File: src/rtl/decode_pkg.sv
// decode_pkg: shared opcode constants, decode FSM state type and the
// two-word opcode predicate used by the decode stage.
package decode_pkg;

  localparam int unsigned OPW = 5;

  // Two-word opcodes: the second fetched word becomes the immediate
  localparam logic [OPW-1:0] OP_LDM  = 5'b10100;
  localparam logic [OPW-1:0] OP_IADD = 5'b10101;
  localparam logic [OPW-1:0] OP_LDD  = 5'b10110;
  localparam logic [OPW-1:0] OP_STD  = 5'b10111;

  // Interrupt-entry micro-ops injected by the decode stage
  localparam logic [OPW-1:0] OP_PUSHPCH = 5'b11000;
  localparam logic [OPW-1:0] OP_PUSHPCL = 5'b11001;
  localparam logic [OPW-1:0] OP_PUSHCCR = 5'b11010;

  typedef enum logic [2:0] {
    DECODE = 3'd0,
    IMM    = 3'd1,
    INT1   = 3'd2,
    INT2   = 3'd3,
    INT3   = 3'd4
  } state_t;

  // All two-word opcodes share the 101xx prefix
  function automatic logic is_two_word(input logic [OPW-1:0] op);
    return op[OPW-1 -: 3] == 3'b101;
  endfunction

endpackage

File: src/rtl/decode_if.sv
// decode_if: registered ID/EX bundle from the decode stage to execute.
//   out_valid  - bundle holds a live op
//   opcode     - decoded opcode or injected micro-op
//   op1/op2    - register operands, imm - second instruction word
//   rsrc_addr/rdst_addr - register address fields of the op
interface decode_if
  import decode_pkg::*;
#(
  parameter int unsigned WIDTH = 16,
  parameter int unsigned AW    = 3
);
  logic             out_valid;
  logic [OPW-1:0]   opcode;
  logic [WIDTH-1:0] op1;
  logic [WIDTH-1:0] op2;
  logic [WIDTH-1:0] imm;
  logic [AW-1:0]    rsrc_addr;
  logic [AW-1:0]    rdst_addr;

  modport master (output out_valid, opcode, op1, op2, imm, rsrc_addr, rdst_addr);
  modport slave  (input  out_valid, opcode, op1, op2, imm, rsrc_addr, rdst_addr);
endinterface

File: src/rtl/regfile_bypass.sv
// regfile_bypass: NREGS x WIDTH register file, synchronous reset to 0,
// synchronous write, two combinational read ports with write-through.
//   clk, rst        - clock, synchronous active-high reset
//   wb_en/addr/data - writeback port
//   ra1/ra2, rd1/rd2 - read addresses and data
module regfile_bypass #(
  parameter int unsigned WIDTH = 16,
  parameter int unsigned NREGS = 8
) (
  input  logic                       clk,
  input  logic                       rst,
  input  logic                       wb_en,
  input  logic [$clog2(NREGS)-1:0]   wb_addr,
  input  logic [WIDTH-1:0]           wb_data,
  input  logic [$clog2(NREGS)-1:0]   ra1,
  input  logic [$clog2(NREGS)-1:0]   ra2,
  output logic [WIDTH-1:0]           rd1,
  output logic [WIDTH-1:0]           rd2
);

  logic [WIDTH-1:0] mem_q [NREGS];
  logic [WIDTH-1:0] mem_d [NREGS];

  // Writeback update
  always_comb begin
    mem_d = mem_q;
    if (wb_en) mem_d[wb_addr] = wb_data;
  end

  always_ff @(posedge clk) begin
    if (rst) mem_q <= '{default: '0};
    else     mem_q <= mem_d;
  end

  // Write-through so a same-cycle writeback is seen by the reader
  assign rd1 = (wb_en && (wb_addr == ra1)) ? wb_data : mem_q[ra1];
  assign rd2 = (wb_en && (wb_addr == ra2)) ? wb_data : mem_q[ra2];

endmodule

File: src/rtl/decode_stage.sv
// decode_stage: instruction decode between fetch and execute. Splits
// one/two-word instructions, inserts load-use bubbles, kills on flush and
// injects the three interrupt-entry micro-ops.
//   clk, rst                        - clock, synchronous active-high reset
//   instr_valid, instruction        - fetched word
//   load_use, flush_in, interrupt   - hazard, branch kill, interrupt request
//   wb_en, wb_addr, wb_data         - register writeback
//   stall, ack                      - combinational fetch hold / irq accept
//   idex                            - registered ID/EX bundle
module decode_stage
  import decode_pkg::*;
#(
  parameter int unsigned WIDTH = 16,
  parameter int unsigned NREGS = 8
) (
  input  logic                     clk,
  input  logic                     rst,
  input  logic                     instr_valid,
  input  logic [WIDTH-1:0]         instruction,
  input  logic                     load_use,
  input  logic                     flush_in,
  input  logic                     interrupt,
  input  logic                     wb_en,
  input  logic [$clog2(NREGS)-1:0] wb_addr,
  input  logic [WIDTH-1:0]         wb_data,
  output logic                     stall,
  output logic                     ack,
  decode_if.master                 idex
);

  localparam int unsigned AW = $clog2(NREGS);

  state_t state_q, state_d;

  logic [OPW-1:0]   op_f;
  logic [AW-1:0]    rs_f, rd_f;
  logic [WIDTH-1:0] rd1, rd2;

  // Partially decoded two-word op waiting for its immediate
  logic [OPW-1:0]   lat_op_q, lat_op_d;
  logic [WIDTH-1:0] lat_op1_q, lat_op1_d, lat_op2_q, lat_op2_d;
  logic [AW-1:0]    lat_rs_q, lat_rs_d, lat_rd_q, lat_rd_d;

  // ID/EX bundle registers
  logic             vld_q, vld_d;
  logic [OPW-1:0]   opc_q, opc_d;
  logic [WIDTH-1:0] op1_q, op1_d, op2_q, op2_d, imm_q, imm_d;
  logic [AW-1:0]    rs_q, rs_d, rd_q, rd_d;

  assign op_f = instruction[WIDTH-1 -: OPW];
  assign rs_f = instruction[WIDTH-6 -: AW];
  assign rd_f = instruction[WIDTH-9 -: AW];

  regfile_bypass #(.WIDTH(WIDTH), .NREGS(NREGS)) u_rf (
    .clk     (clk),
    .rst     (rst),
    .wb_en   (wb_en),
    .wb_addr (wb_addr),
    .wb_data (wb_data),
    .ra1     (rs_f),
    .ra2     (rd_f),
    .rd1     (rd1),
    .rd2     (rd2)
  );

  // Next state, latched op, bundle and combinational stall/ack
  always_comb begin
    state_d   = state_q;
    lat_op_d  = lat_op_q;
    lat_op1_d = lat_op1_q;
    lat_op2_d = lat_op2_q;
    lat_rs_d  = lat_rs_q;
    lat_rd_d  = lat_rd_q;
    vld_d     = 1'b0;
    opc_d     = '0;
    op1_d     = '0;
    op2_d     = '0;
    imm_d     = '0;
    rs_d      = '0;
    rd_d      = '0;
    stall     = 1'b0;
    ack       = 1'b0;

    case (state_q)
      DECODE: begin
        if (flush_in) begin
          state_d = DECODE;
        end else if (load_use) begin
          stall = 1'b1;
        end else if (interrupt) begin
          // The current word is left in fetch until entry completes
          ack     = 1'b1;
          stall   = 1'b1;
          state_d = INT1;
        end else if (instr_valid) begin
          if (is_two_word(op_f)) begin
            lat_op_d  = op_f;
            lat_op1_d = rd1;
            lat_op2_d = rd2;
            lat_rs_d  = rs_f;
            lat_rd_d  = rd_f;
            state_d   = IMM;
          end else begin
            vld_d = 1'b1;
            opc_d = op_f;
            op1_d = rd1;
            op2_d = rd2;
            rs_d  = rs_f;
            rd_d  = rd_f;
          end
        end
      end
      IMM: begin
        if (flush_in) begin
          lat_op_d  = '0;
          lat_op1_d = '0;
          lat_op2_d = '0;
          lat_rs_d  = '0;
          lat_rd_d  = '0;
          state_d   = DECODE;
        end else if (load_use) begin
          stall = 1'b1;
        end else if (instr_valid) begin
          vld_d   = 1'b1;
          opc_d   = lat_op_q;
          op1_d   = lat_op1_q;
          op2_d   = lat_op2_q;
          imm_d   = instruction;
          rs_d    = lat_rs_q;
          rd_d    = lat_rd_q;
          state_d = DECODE;
        end
      end
      INT1: begin
        stall   = 1'b1;
        vld_d   = 1'b1;
        opc_d   = OP_PUSHPCH;
        state_d = INT2;
      end
      INT2: begin
        stall   = 1'b1;
        vld_d   = 1'b1;
        opc_d   = OP_PUSHPCL;
        state_d = INT3;
      end
      INT3: begin
        stall   = 1'b1;
        vld_d   = 1'b1;
        opc_d   = OP_PUSHCCR;
        state_d = DECODE;
      end
      default: state_d = DECODE;
    endcase
  end

  always_ff @(posedge clk) begin
    if (rst) begin
      state_q   <= DECODE;
      lat_op_q  <= '0;
      lat_op1_q <= '0;
      lat_op2_q <= '0;
      lat_rs_q  <= '0;
      lat_rd_q  <= '0;
      vld_q     <= 1'b0;
      opc_q     <= '0;
      op1_q     <= '0;
      op2_q     <= '0;
      imm_q     <= '0;
      rs_q      <= '0;
      rd_q      <= '0;
    end else begin
      state_q   <= state_d;
      lat_op_q  <= lat_op_d;
      lat_op1_q <= lat_op1_d;
      lat_op2_q <= lat_op2_d;
      lat_rs_q  <= lat_rs_d;
      lat_rd_q  <= lat_rd_d;
      vld_q     <= vld_d;
      opc_q     <= opc_d;
      op1_q     <= op1_d;
      op2_q     <= op2_d;
      imm_q     <= imm_d;
      rs_q      <= rs_d;
      rd_q      <= rd_d;
    end
  end

  assign idex.out_valid = vld_q;
  assign idex.opcode    = opc_q;
  assign idex.op1       = op1_q;
  assign idex.op2       = op2_q;
  assign idex.imm       = imm_q;
  assign idex.rsrc_addr = rs_q;
  assign idex.rdst_addr = rd_q;

endmodule

File: src/flat_wrapper.sv
// flat-port wrapper written by rule: the top's interface ports become plain ports
module decode_stage_flat import decode_pkg::*;
#(
  parameter int unsigned WIDTH = 16,
  parameter int unsigned NREGS = 8
)
  (clk, rst, instr_valid, instruction, load_use, flush_in, interrupt, wb_en, wb_addr, wb_data, stall, ack, idex_out_valid, idex_opcode, idex_op1, idex_op2, idex_imm, idex_rsrc_addr, idex_rdst_addr);
  decode_if #(.WIDTH(WIDTH), .AW(3)) idex_i ();
  input  logic clk;
  input  logic rst;
  input  logic instr_valid;
  input  logic [WIDTH-1:0] instruction;
  input  logic load_use;
  input  logic flush_in;
  input  logic interrupt;
  input  logic wb_en;
  input  logic [$clog2(NREGS)-1:0] wb_addr;
  input  logic [WIDTH-1:0] wb_data;
  output logic stall;
  output logic ack;
  output wire logic [$bits(idex_i.out_valid)-1:0] idex_out_valid;
  output wire logic [$bits(idex_i.opcode)-1:0] idex_opcode;
  output wire logic [$bits(idex_i.op1)-1:0] idex_op1;
  output wire logic [$bits(idex_i.op2)-1:0] idex_op2;
  output wire logic [$bits(idex_i.imm)-1:0] idex_imm;
  output wire logic [$bits(idex_i.rsrc_addr)-1:0] idex_rsrc_addr;
  output wire logic [$bits(idex_i.rdst_addr)-1:0] idex_rdst_addr;
  assign idex_out_valid = idex_i.out_valid;
  assign idex_opcode = idex_i.opcode;
  assign idex_op1 = idex_i.op1;
  assign idex_op2 = idex_i.op2;
  assign idex_imm = idex_i.imm;
  assign idex_rsrc_addr = idex_i.rsrc_addr;
  assign idex_rdst_addr = idex_i.rdst_addr;
  decode_stage #(.WIDTH(WIDTH), .NREGS(NREGS)) u_core (.clk(clk), .rst(rst), .instr_valid(instr_valid), .instruction(instruction), .load_use(load_use), .flush_in(flush_in), .interrupt(interrupt), .wb_en(wb_en), .wb_addr(wb_addr), .wb_data(wb_data), .stall(stall), .ack(ack), .idex(idex_i));
endmodule
File: config.mk
export PLATFORM = ihp-sg13g2
export DESIGN_NAME = decode_stage_flat
export DESIGN_NICKNAME = d
export VERILOG_FILES = /design/src/rtl/decode_pkg.sv /design/src/rtl/decode_if.sv /design/src/rtl/regfile_bypass.sv /design/src/rtl/decode_stage.sv /design/src/flat_wrapper.sv
export SDC_FILE = /design/constraint.sdc
export NUM_CORES = 1
export LEC_CHECK = 0
export BUFFER_PORTS_ARGS = -buffer_cell sg13g2_buf_2
export CAP_MARGIN = 0
export CORE_ASPECT_RATIO = 1.1
export CORE_MARGIN = 30
export CORE_UTILIZATION = 60
export CTS_CLUSTER_DIAMETER = 40
export DETAILED_ROUTE_END_ITERATION = 12
export PLACE_DENSITY_LB_ADDON = 0.05
export SYNTH_ARGS = -nofsm -noshare
export SYNTH_HDL_FRONTEND = slang
export SYNTH_HIERARCHICAL = 1
export SYNTH_SLANG_ARGS = --single-unit
File: constraint.sdc
create_clock -name clk -period 3.8 [get_ports clk]
set_clock_uncertainty 0.2 [all_clocks]
set_input_delay 0.38 -clock clk [delete_from_list [all_inputs] [get_ports clk]]
set_output_delay 0.38 -clock clk [all_outputs]
set_load 0.005 [all_outputs]
==> results by stage, run 1 <==
Critical path:
- Of all nets on the critical path, the largest fanout is 8.
- The critical path is of the input port to register type.
- Data on the critical path is required at its endpoint by 3.79 ns.
- The worst endpoint data arrival time is about 2.1 ns.
- The worst setup path is launched from an input port.
- The type of destination of the critical path is a register.

Clock tree:
- The clock reaches the later pin of the worst-skew pair after 0.32 ns.
- The cell at the root of the clock tree is buf_8.
- The clock tree from TritonCTS is done.
- In this run, post-CTS repair resized a total of 0 instances.
- After clock tree synthesis, the clock-pin slew on the worst setup and hold paths is 0.02 ns.
- The number of clock buffers added by TritonCTS is 53.
- The number of clock sinks is approximately 230.
- The CTS H-tree depth is 3.
- The maximum count of clock buffers along a single path is 3.

Placement:
- After detailed placement, the design holds a cell count of 1594.
- The count of port buffers added during placement is 103.
- The post-DP HPWL is 38400 um.
- The final estimated routing congestion in global placement is 0.552.

Min path:
- The path class of the lowest-slack min-delay path is input port to register.

Synth:
- Summing the sequential cell areas from Yosys gives roughly half of the chip area.
- The main flop type after synthesis is dfrbpq_1.
- The count of mapped cells out of synthesis is 1225.
- After synthesis, the mean cell area works out to 18.8 sq um.
- The library cell occupying the most area in the post-synthesis netlist is dfrbpq_1.
- In the post-synthesis netlist, the biggest area contributors are dfrbpq_1, mux4_1, o21ai_1, nand3_1, a21oi_1.
- Of the post-synthesis cell area, the dominant cell type holds between 40% and 50%.
- The number of library cell types mapped by synthesis is 32.
- Synthesis inferred 234 register bits.
- Summing every instance area after synthesis gives 23000 sq um.
- The Yosys step of the flow raised 5 warnings.

Layout:
- Fill cells in the final layout number 1657.
- The area growth from synthesis to layout is 22.8%.
- The fraction of final layout cells sized beyond drive strength 1 is 11.4%.
- The final cell count without fillers is ~1700.
- The number of antenna diodes in the final layout is 0.
- The utilization of the core after routing is 74.3%.
- At the end of the flow, the number of nets in the layout was roughly 1700.

Route:
- The count of nets left with antenna violations once routing finished came out at 0.
- The routed layout has 10600 vias.
- The first-pass iteration count of the detailed router is 4.
- The DRC violation count after routing is 0.
- Wires add up to between 50000 and 60000 um.
- Dividing the detail-routed via count by the number of cells gives ~6.3.
- The detailed router finished its first iteration with 729 violations.
- The detailed-route wire length per cell is 30.6 um.

Global routing:
- Global routing consumed, over all layers together, 10.2% of the routing resources.
- The number of global-route vias before repair is 10500.
- Entering global routing, the biggest net connects 9 pins.
- The first global-routing pass estimated 77800 um of wire.
- The total global routing overflow is 0.
- The initial antenna violation count is 0.

STA:
- The smallest clock period supported by the final layout is computed as 2.10 ns.
- The number of max-fanout violations in the final report came to 0.
- Summed over all failing endpoints, the final setup total negative slack is 0 ns.
- The post-route fraction of the period consumed by the critical path is 55.1%.
- The number of hold violations in the final report is 0.
- The worst slew margin relative to its limit is 78.8%.
- For the pin with the worst max-slew slack, the measured transition is between 0.5 and 0.6 ns.
- Setup violations remaining at the end of the flow were counted as 0.
- The number of max-slew violations in the final report was 0.
- Setup repair after global routing left no endpoint under its margin.
- The maximum achievable frequency is around 0.48 GHz.

Floorplanning:
- The y dimension of the die is 265 um.
- The number of rows created at floorplan is between 50 and 60.
- In this run the count of I/O pins placed on the die edge is around 100.
- The die covers 65400 sq um.
- The die is 247 um wide.
- The area of the core is approximately 38000 sq um.
- The initial utilization of the core area, before any placement, comes to 60.5%.
- The number of well taps is 0.

Power and ir drop:
- The worst voltage drop across the vdd grid is 4830 uV.
- For this design the ratio of total power to cell area is 254 nW/um^2.
- Summed over all nets, the switching power comes to between 1 and 1.5 mW.
- For this design the static power due to leakage is 794 nW.
- The combinational share of power is approximately 5.6%.
- The portion of total power attributed to the clock network is 47.1%.
- In this run switching power makes up 16.9% of total power.
- The share of total power dissipated in sequential elements is 47.3%.
- Cell internal power was estimated by the tool at 5.96 mW.

Outcome:
- The run finished with clean final reports.

Job:
- The max-cap check violation count is 0.
## timing repair
action                    4_1_cts  5_1_grt
hold endpoints to repair        4        0
hold buffers                    4        0
setup buffers                   0        0
## per-layer routing
layer   wire, um  vias to the layer above  global-route usage (%)
Metal1         -                     5239                       -
Metal3     22500                      379                    15.4
Metal5         0                        -                       0
Metal2     26600                     5006                    26.5
Metal4      2580                        0                   0.348
## cell usage after synthesis, types with 5 or more instances
| cell type | count |
|---|---|
| a21oi_1 | 137 |
| and2_1 | 18 |
| buf_1 | 37 |
| buf_2 | 56 |
| buf_4 | 15 |
| buf_8 | 30 |
| dfrbpq_1 | 234 |
| inv_1 | 83 |
| mux2_1 | 65 |
| mux4_1 | 64 |
| nand2_1 | 74 |
| nand2b_1 | 6 |
| nand3_1 | 154 |
| nor2_1 | 13 |
| nor2b_1 | 8 |
| nor3_1 | 5 |
| o21ai_1 | 195 |
| xnor2_1 | 6 |
## flip-flops by register name, indices dropped and copies added, names as in the netlist
register / cells
u_core/idex.out_valid: 1
u_core/state_q: 3
u_core/idex.opcode: 5
u_core/lat_rs_q: 3
u_core/idex.rsrc_addr: 3
u_core/idex.imm: 16
u_core/lat_op_q: 5
u_core/idex.op2: 16
u_core/lat_op2_q: 16
u_core/lat_op1_q: 16
u_core/u_rf/mem_q: 128
u_core/idex.rdst_addr: 3
u_core/lat_rd_q: 3
u_core/idex.op1: 16
## power groups by stage
stage                     combinational (mW)  sequential (mW)  clock (mW)
after floorplan                        0.306             3.42           0
after global placement                 0.381             3.42           0
after detailed placement               0.383             3.42           0
after CTS                              0.389             3.40        3.39
after global routing                   0.428             3.40        3.49
final                                  0.399             3.40        3.38
## metrics by stage
step | cell area [sq um] | total power, mW | hold slack [ns] | setup WS [ns]
finish | 28200 | 7.17 | 0.0410 | 1.70
global route | 28200 | 7.31 | 0.00822 | 1.56
CTS | 28200 | 7.18 | 0.00562 | 1.74
detailed placement | 25200 | 3.81 | 0.0764 | 1.41
global placement | 25200 | 3.80 | 0.0676 | 1.44
floorplan | 24700 | 3.72 | 0.0563 | 2.34
## worst max-delay path: stages
cell	delay (ns)
buf_2	0.10
buf_1	0.28
buf_1	0.30
buf_1	0.34
mux4_1	0.32
mux2_1	0.13
mux2_1	0.14
inv_1	0.04
o21ai_1	0.06
## cell usage in the layout (no fill, tap or decap), drive strengths merged, types with 3 or more instances in the layout
| master | synthesis | routed |
|---|---|---|
| inv | 83 | 101 |
| mux2 | 65 | 65 |
| nor3 | 6 | 6 |
| xnor2 | 6 | 6 |
| buf | 138 | 347 |
| dfrbpq | 234 | 234 |
| or2 | 3 | 3 |
| mux4 | 64 | 64 |
| nand2b | 6 | 6 |
| a21oi | 138 | 138 |
| tiehi | 2 | 234 |
| nand2 | 75 | 75 |
| nor2 | 15 | 15 |
| and2 | 18 | 18 |
| dlygate4sd3 | 0 | 4 |
| nand3 | 154 | 154 |
| nand4 | 4 | 4 |
| nor2b | 8 | 8 |
| and4 | 3 | 3 |
| o21ai | 195 | 195 |
## final timing paths
path	start	end	slack, ns	depth (start not counted)
worst min register to register	u_core/lat_op2_q[7]	u_core/idex.op2[7]	0.08	2
worst min-delay path	instruction[0]	u_core/idex.imm[0]	0.04	2
worst max-delay path	instruction[5]	u_core/idex.op2[8]	1.70	9
worst max register to register	u_core/state_q[2]	u_core/lat_rd_q[0]	1.73	7
## cells by family after synthesis
group | count (synthesis) | synth area share, %
buffers and inverters | 221 | 9.37
flip-flops | 234 | 49.9
XOR/XNOR | 6 | 0.379
AND/OR/NAND/NOR | 296 | 11.2
AO/OA/AOI/OAI | 337 | 13.4
other | 2 | 0.0631
multiplexers | 129 | 15.7
## cell type report
type                            instances  area, sq um  share of cell area [%]
Inverter                               83          452                    1.60
Clock buffer                           72         2870                    10.2
Clock inverter                         18          134                   0.476
Sequential cell                       234        11500                    40.6
Timing Repair Buffer                  279         2250                    7.96
Tie cell                              234         1700                    6.02
Multi-Input combinational cell        768         9360                    33.2
(Power assumes the default switching activity.)
==> run 2, diff against run 1 <==
--- a/config.mk
+++ b/config.mk
@@ -5,11 +5,12 @@
 export SDC_FILE = /design/constraint.sdc
 export NUM_CORES = 1
 export LEC_CHECK = 0
+export ABC_AREA = 1
 export BUFFER_PORTS_ARGS = -buffer_cell sg13g2_buf_2
 export CAP_MARGIN = 0
 export CORE_ASPECT_RATIO = 1.1
 export CORE_MARGIN = 30
-export CORE_UTILIZATION = 60
+export CORE_UTILIZATION = 55
 export CTS_CLUSTER_DIAMETER = 40
 export DETAILED_ROUTE_END_ITERATION = 12
 export PLACE_DENSITY_LB_ADDON = 0.05
==> constraint.sdc (replaced) <==
create_clock -name clk -period 1.8 [get_ports clk]
set_clock_uncertainty 0.2 [all_clocks]
set_input_delay 0.18 -clock clk [delete_from_list [all_inputs] [get_ports clk]]
set_output_delay 0.18 -clock clk [all_outputs]
set_load 0.005 [all_outputs]
==> run 2 against run 1 <==
Effect of this change: largest power group unchanged; worst setup slack worse by 1.6 ns; sequential cell count stayed put; core utilization is 5.5 points lower.
==> results by stage, run 2 <==
Global routing:
- The first-pass GRT wire length is 88500 um (+14%).
- The pin count of the biggest net entering global routing is 9 (unchanged).
- The all-layer global routing usage is 10.1% (-0.13 points).
- The initial antenna violation count is 0 (unchanged).
- The total global routing overflow is 0 (unchanged).
- The number of global-route vias before repair is 12800 (+22%).

Critical path:
- The critical path class is input port to register.
- The worst setup path is launched from an input port.
- The endpoint identified for the worst register-to-register timing path is u_core/lat_op1_q[8].
- Traced cell by cell, the critical path runs through dlygate4sd3_1 -> buf_2 -> inv_1 -> nor2_1 -> a21oi_1 -> nor2_1 -> buf_1 -> buf_1 -> nand3_1 -> nand2_1 -> nor2b_1.
- The cell with the largest stage delay on the worst path is dlygate4sd3_1.
- The type of destination of the critical path is a register.
- The delay of the slowest critical-path stage is 0.35 ns (about the same).
- The worst endpoint data arrival time is 1.68 ns (-0.41 ns).
- The required time of the worst setup path is 1.80 ns (-1.99 ns).
- The largest driver fanout on the critical path was 8 (unchanged).
- The number of cells on the worst reg-to-reg path came to 9 (+2).
- The setup slack on the worst flop-to-flop path is 0.21 ns (-1.52 ns).
- In this run the critical register-to-register path is launched from u_core/state_q[2].

Clock tree:
- The latest clock arrival within the worst-skew pair came to 0.32 ns (about the same).
- The clock tree from TritonCTS is done.
- The number of buffers created by CTS came to 53 (unchanged).
- The cell at the root of the clock tree is buf_8.
- The maximum count of clock buffers along a single path is 3 (unchanged).
- The CTS H-tree depth is 3 (unchanged).
- The clock edge transition at the registers on the reported setup and hold paths is 0.02 ns (about the same).
- The number of clock sinks is 234 (unchanged).

Route:
- The via count is 13100 (+23%).
- The routed length on Metal4 is 2850 um (+11%).
- The top routing layer in use is Metal5.
- The detailed-route wire length per cell is 24.7 um (-19%).
- The detailed-routing wirelength on Metal2 is 28000 um (+5.2%).
- The DRC violation count after routing is 0 (unchanged).
- The via count normalized by instance count is 5.59 (-11%).
- The overall routed net length came to 57900 um (+12%).
- The count of routing violations after the opening detailed-route iteration came to 711 (-2.5%).
- The number of nets with antenna violations after detailed routing is 0 (unchanged).
- The first-pass iteration count of the detailed router is 5 (+1).
- The detailed-routed wire length on Metal3 is 27100 um (+20%).

Synth:
- The commonest cells after synthesis are nand2_1, nand3_1, dfrbpq_1, a21oi_1, inv_1.
- Among all flip-flop cells after synthesis, the most frequent one is dfrbpq_1.
- The summed instance area of the synthesized netlist was 25100 sq um (+9.1%).
- The count of mapped cells out of synthesis was 1793 (+46%).
- By instance count, the leading cell after synthesis is nand2_1.
- The complex-gate fraction of the synthesized area is 11.1% (-2.3 points).
- The part of the Yosys area used for sequential elements is 45.7% (-4.2 points).
- The count of warnings emitted by yosys is 5 (unchanged).
- The fraction of synthesized cell area taken by the top area cell type came to 45.7% (-4.2 points).
- The fraction of the mapped netlist area in simple logic gates is 31.5% (+20 points).
- The portion of netlist area occupied by mux cells is 0% (-16 points).
- Sorting the synthesized cells by area gives the leading types as dfrbpq_1, nand2_1, nand3_1, a21oi_1, o21ai_1.
- The library cell occupying the most area in the post-synthesis netlist is dfrbpq_1.
- The average footprint of a synthesized cell is 14.0 sq um (-25%).
- The xor and xnor fraction of the mapped netlist area is 0.231% (-0.15 points).
- The register bit count reported by yosys is 234 (unchanged).
- After synthesis, the largest family of logic cells by area is simple AND/OR/NAND/NOR gates.
- The number of library cell types mapped by synthesis is 28 (-13%).

Min path:
- The path class of the lowest-slack min-delay path is input port to register.
- The worst hold path depth is 4 (+2).
- The worst min-delay path endpoint is u_core/u_rf/mem_q[66].
- The startpoint of the tightest hold check path is wb_addr[2].

Power and ir drop:
- The worst voltage drop across the vdd grid is 18300 uV (+280%).
- The leakage power summed over all cells is 1070 nW (+34%).
- The total power density per cell area is 504 nW/um^2 (+98%).
- The overall power after layout is 15.7 mW (+120%).

Floorplanning:
- The die footprint is 74900 sq um (+14%).
- The chip width is 264 um (+6.9%).
- The number of rows created at floorplan is 59 (+9.3%).
- The area of the core is 45300 sq um (+19%).
- The y dimension of the die is 284 um (+7.0%).
- The boundary pin count is 104 (unchanged).
- The starting density of the core is 55.4% (-5.1 points).
- The number of well taps is 0 (unchanged).

STA:
- The maximum achievable frequency is around 0.60 GHz.
- Setup repair after global routing left no endpoint under its margin.
- The post-route fraction of the period consumed by the critical path is 93.1%.
- The count of endpoints failing setup in the final report is 0 (unchanged).
- Subtracting the final worst setup slack from the clock period gives 1.68 ns.
- The number of max-slew violations in the final report is 0 (unchanged).
- The number of max-fanout violations in the final report came to 0 (unchanged).
- The worst slew margin relative to its limit is 88.0% (+9.2 points).
- The actual slew at the worst max-slew pin is 0.300 ns (-0.230 ns).
- The total negative slack is 0 ns (unchanged).
- The number of hold violations in the final report is 0 (unchanged).

Outcome:
- The run finished with clean final reports.

Layout:
- The flip-flop count of the largest register after layout was 128 (unchanged).
- The leading cell type in the layout, fill and taps excluded is nand2_1.
- The register containing the most flip-flops in the final layout is u_core/u_rf/mem_q.
- In the layout the commonest cells are nand2_1, nand3_1, dfrbpq_1, tiehi, buf_1.
- The final antenna diode count is 0 (unchanged).
- The fraction of final layout cells sized beyond drive strength 1 is 13.8% (+2.5 points).
- The number of nets in the layout is 2350 (+39%).
- The relative area change from synthesis to final layout is 24.1%.

Job:
- The max-cap check violation count came to 0 (unchanged).

Placement:
- The final estimated routing congestion in global placement is 0.526 (-4.7%).
- The post-DP HPWL is 45600 um (+19%).
- The count of port buffers added during placement is 103 (unchanged).
[run 2: cell types whose count changed in the layout (fill, tap and decap cells not counted), moves of 31 or more]
cell      before  now
mux4_1        64    0
nand2_2        1   32
nor2b_1        8   93
mux2_1        65    0
nand2_1       74  475
buf_2        103  135
inv_1         89  147
buf_1        172  205
nand2b_2       0   39
nor2_1        13   49
nand3_1      154  238
o21ai_1      195  131
a21oi_1      137  176
[run 2: what timing repair did]
item	in CTS	in global routing
setup buffers	0	5
hold buffers	19	0
setup endpoints to repair	0	5
hold endpoints to repair	38	0
resized for setup	0	1
[run 2: power breakdown]
part           switching (mW)  internal [mW]  total (mW)
Clock                    2.00           4.96        6.96
Combinational           0.864          0.528        1.39
Sequential             0.0460           7.30        7.35
Total                    2.91           12.8        15.7
[run 2: layout make-up]
class | instances | area [sq um]
fill | 2325 | 14200
sequential | 234 | 11500
multi-input combinational | 1256 | 10800
timing repair buffer | 377 | 3370
clock buffer | 68 | 2780
tie | 234 | 1700
inverter | 152 | 893
clock inverter | 22 | 167
[run 2: cells by family (layout without fill, tap and decap cells)]
| group | after synthesis | after routing |
|---|---|---|
| other | 2 | 234 |
| buffers and inverters | 301 | 619 |
| XOR/XNOR | 4 | 4 |
| flip-flops | 234 | 234 |
| AND/OR/NAND/NOR | 945 | 945 |
| AO/OA/AOI/OAI | 307 | 307 |
[run 2: worst max-delay path by stage]
stage                                from                    to  slack (ns)
final                         instr_valid   u_core/lat_op1_q[2]        0.12
after global routing          instr_valid   u_core/lat_op1_q[2]        0.01
after CTS                 instruction[15]   u_core/lat_op1_q[8]        0.06
after detailed placement   instruction[7]  u_core/lat_op2_q[14]        0.09
after global placement     instruction[7]  u_core/lat_op2_q[14]        0.12
after floorplan            instruction[6]  u_core/lat_op2_q[10]        0.53
[run 2: per-layer routing]
layer   track usage (%)  up-vias
Metal1                -     6772
Metal2             23.9     5897
Metal3             17.0      420
Metal4            0.270        2
Metal5                0        -
[run 2: critical path: cells and delay by family]
family,cells,cell delay (ns)
buf+inv,5,0.87
simple gates,5,0.52
compound gates,1,0.10
[run 2: per-stage QoR]
| step | hold WS, ns | utilization (%) | area, sq um | worst slack [ns] | instances |
|---|---|---|---|---|---|
| finish | 0.0302 | 68.7 | 31100 | 0.125 | 2343 |
| CTS | 0.00168 | 68.6 | 31100 | 0.0567 | 2338 |
| floorplan | 0.0387 | - | 26800 | 0.527 | 2025 |
| global route | 0.00557 | 68.7 | 31100 | 0.0129 | 2343 |
| global placement | 0.0747 | 61.5 | 27800 | 0.120 | 2229 |
| detailed placement | 0.0758 | 61.5 | 27800 | 0.0892 | 2229 |
==> run 3, diff against run 2 <==
--- a/config.mk
+++ b/config.mk
@@ -8,9 +8,8 @@
 export ABC_AREA = 1
 export BUFFER_PORTS_ARGS = -buffer_cell sg13g2_buf_2
 export CAP_MARGIN = 0
-export CORE_ASPECT_RATIO = 1.1
-export CORE_MARGIN = 30
-export CORE_UTILIZATION = 55
+export CORE_ASPECT_RATIO = 1.75
+export CORE_UTILIZATION = 50
 export CTS_CLUSTER_DIAMETER = 40
 export DETAILED_ROUTE_END_ITERATION = 12
 export PLACE_DENSITY_LB_ADDON = 0.05
==> run 3 against run 2 <==
Effect of this change: sequential share of layout area grew 0.34 points; worst setup slack lost 0.043 ns; critical path depth grew 2; clock power shrank 10%; hold slack gained 0.011 ns; via count grew 0.44%; critical path type unchanged; highest routed layer unchanged.
==> results by stage, run 3 (same netlist as run 2, synthesis figures left out) <==
Floorplanning:
- The y dimension of the die was 331 um (+17%).
- The chip width was 204 um (-22%).
- The area of the core was 49800 sq um (+10%).
- The number of rows created at floorplan was 78 (+32%).
- The starting density of the core is 50.4% (-5.0 points).
- The die footprint is 67700 sq um (-9.6%).
- The boundary pin count came to 104 (unchanged).
- The number of well taps is 0 (unchanged).

Layout:
- Leaving out fill and tap cells, the most frequent cell in the layout is nand2_1.
- The utilization of the core after routing is 61.9% (-6.8 points).
- The area growth from synthesis to layout is 23.0%.
- The total of fill cells in the finished design is 2697 (+16%).
- The cell area after layout came to 30800 sq um (-0.92%).
- The final cell count without fillers is 2312 (-1.3%).
- The combined flip-flop and latch cell area is 11500 sq um (unchanged).
- The flip-flop count of the largest register after layout was 128 (unchanged).
- The fraction of final layout cells sized beyond drive strength 1 is 14.0% (+0.14 points).
- The footprint of the multi-input gates came to 10800 sq um (+0.13%).
- The register with the most flip-flops in the final layout is u_core/u_rf/mem_q.
- The number of nets in the layout is 2332 (-0.77%).
- The library cells used most frequently in the layout, excluding fill and tap cells, are nand2_1, nand3_1, dfrbpq_1, tiehi, buf_1.
- The final antenna diode count came to 0 (unchanged).

STA:
- The post-route fraction of the period consumed by the critical path is 95.5% (+2.4 points).
- The count of endpoints failing setup in the final report is 0 (unchanged).
- The worst hold slack after final layout was 0.0412 ns (+0.0110 ns).
- The maximum achievable frequency is 0.582 GHz (-2.5%).
- The number of max-fanout violations in the final report was 0 (unchanged).
- The number of hold violations in the final report is 0 (unchanged).
- The worst slew margin relative to its limit came to 88.0% (about the same).
- The final critical-path setup slack is 0.0814 ns (-0.0435 ns).
- Setup repair after global routing left no endpoint under its margin.
- The number of max-slew violations in the final report is 0 (unchanged).
- The total negative slack was 0 ns (unchanged).
- The clock period minus worst slack was 1.72 ns (+0.0435 ns).
- The actual slew at the worst max-slew pin was 0.301 ns (+0.000685 ns).

Clock tree:
- The CTS H-tree depth is 3 (unchanged).
- The maximum count of clock buffers along a single path is 3 (unchanged).
- TritonCTS built the clock tree.
- The latest clock arrival within the worst-skew pair is 0.27 ns (-0.05 ns).
- The number of buffers created by CTS is 45 (-15%).
- The clock edge transition at the registers on the reported setup and hold paths is 0.02 ns (about the same).
- The number of buffers added for setup after CTS is 0 (unchanged).
- The number of clock sinks is 234 (unchanged).
- CTS placed an instance of buf_16 at the clock tree root.

Route:
- The count of routing violations after the opening detailed-route iteration was 890 (+25%).
- The overall routed net length is 60500 um (+4.4%).
- The DRC violation count after routing is 0 (unchanged).
- The detailed-route wire length per cell was 26.2 um (+5.8%).
- The number of nets with antenna violations after detailed routing is 0 (unchanged).
- The first-pass iteration count of the detailed router is 5 (unchanged).
- The via count normalized by instance count is 5.69 (+1.8%).
- The via count is 13100 (+0.44%).

Critical path:
- The largest driver fanout on the critical path is 7 (-1).
- The worst endpoint data arrival time is 1.67 ns (about the same).
- The required time of the worst setup path came to 1.75 ns (-0.05 ns).
- The type of destination of the critical path is a register.
- The kind of start point of the critical path is an input port.
- The critical path is of the input port to register type.

Power and ir drop:
- The overall power after layout came to 15.0 mW (-4.5%).
- The leakage power summed over all cells is 1360 nW (+28%).
- The total power density per cell area came to 486 nW/um^2 (-3.6%).
- The worst voltage drop across the vdd grid is 13800 uV (-25%).

Job:
- The max-cap check violation count is 0 (unchanged).

Placement:
- The post-DP HPWL came to 48700 um (+6.9%).
- The count of port buffers added during placement is 103 (unchanged).
- The cell total after placement is 2226 (-0.13%).
- The placement-stage worst setup slack is 0.0646 ns (-0.0246 ns).
- The placed instance area is 28000 sq um (+0.55%).
- The final estimated routing congestion in global placement came to 0.520 (-1.1%).

Global routing:
- The pin count of the biggest net entering global routing is 9 (unchanged).
- The number of global-route vias before repair is 12600 (-1.5%).
- The initial antenna violation count was 0 (unchanged).
- The first-pass GRT wire length is 91800 um (+3.8%).
- The total global routing overflow is 0 (unchanged).
- The all-layer global routing usage was 11.9% (+1.8 points).

Min path:
- The path class of the lowest-slack min-delay path is input port to register.

Outcome:
- The flow ran to the end, and the final reports show no timing, DRC or antenna violations.
[run 3: cell types whose count changed in the layout (fill, tap and decap cells not counted)]
cell,delta
nand2_2,+4
dlygate4sd3_1,-2
buf_8,-1
inv_2,-9
buf_16,-3
nand2_1,-4
buf_1,-25
inv_4,-2
buf_4,+12
buf_2,-2
inv_1,+1
[run 3: final timing paths]
path | from | to | slack [ns] | cells past startpoint
worst max-delay path | instruction[8] | u_core/lat_op1_q[3] | 0.08 | 13
worst min-delay path | instr_valid | u_core/state_q[0] | 0.04 | 5
worst max register to register | u_core/state_q[2] | u_core/state_q[1] | 0.19 | 7
worst min register to register | u_core/lat_op_q[3] | u_core/lat_op_q[3] | 0.09 | 1
[run 3: power breakdown]
group,internal [mW],switching [mW]
sequential,7.31,0.0487
combinational,0.544,0.865
clock,4.39,1.85
[run 3: worst max-delay path, stage by stage]
cell and delay, ns:
dlygate4sd3_1 0.36, buf_2 0.11, inv_2 0.11, o21ai_1 0.12, nand2_2 0.06, buf_4 0.13
nand3_1 0.17, buf_2 0.13, nand2_2 0.04, nand2_1 0.06, nand3_1 0.07, nand2_1 0.07
nor2b_1 0.05
[run 3: cell type report]
cell class	count	share of cell area, %
repair buffers	367	11.3
multi-input cells	1256	34.9
clock inverters	12	0.265
flip-flops and latches	234	37.2
inverters	152	2.91
tie cells	234	5.51
clock buffers	57	7.96
[run 3: metal layers]
layer   routed length, um  global-route usage, %
Metal2              32200                   31.9
Metal3              23000                   15.9
Metal4               5200                   1.77
Metal5                 50                      0
[run 3: repair_timing]
item	in CTS	in global routing
hold endpoints to repair	31	0
resized for setup	0	12
hold buffers	17	0
endpoints found under the setup margin	0	24
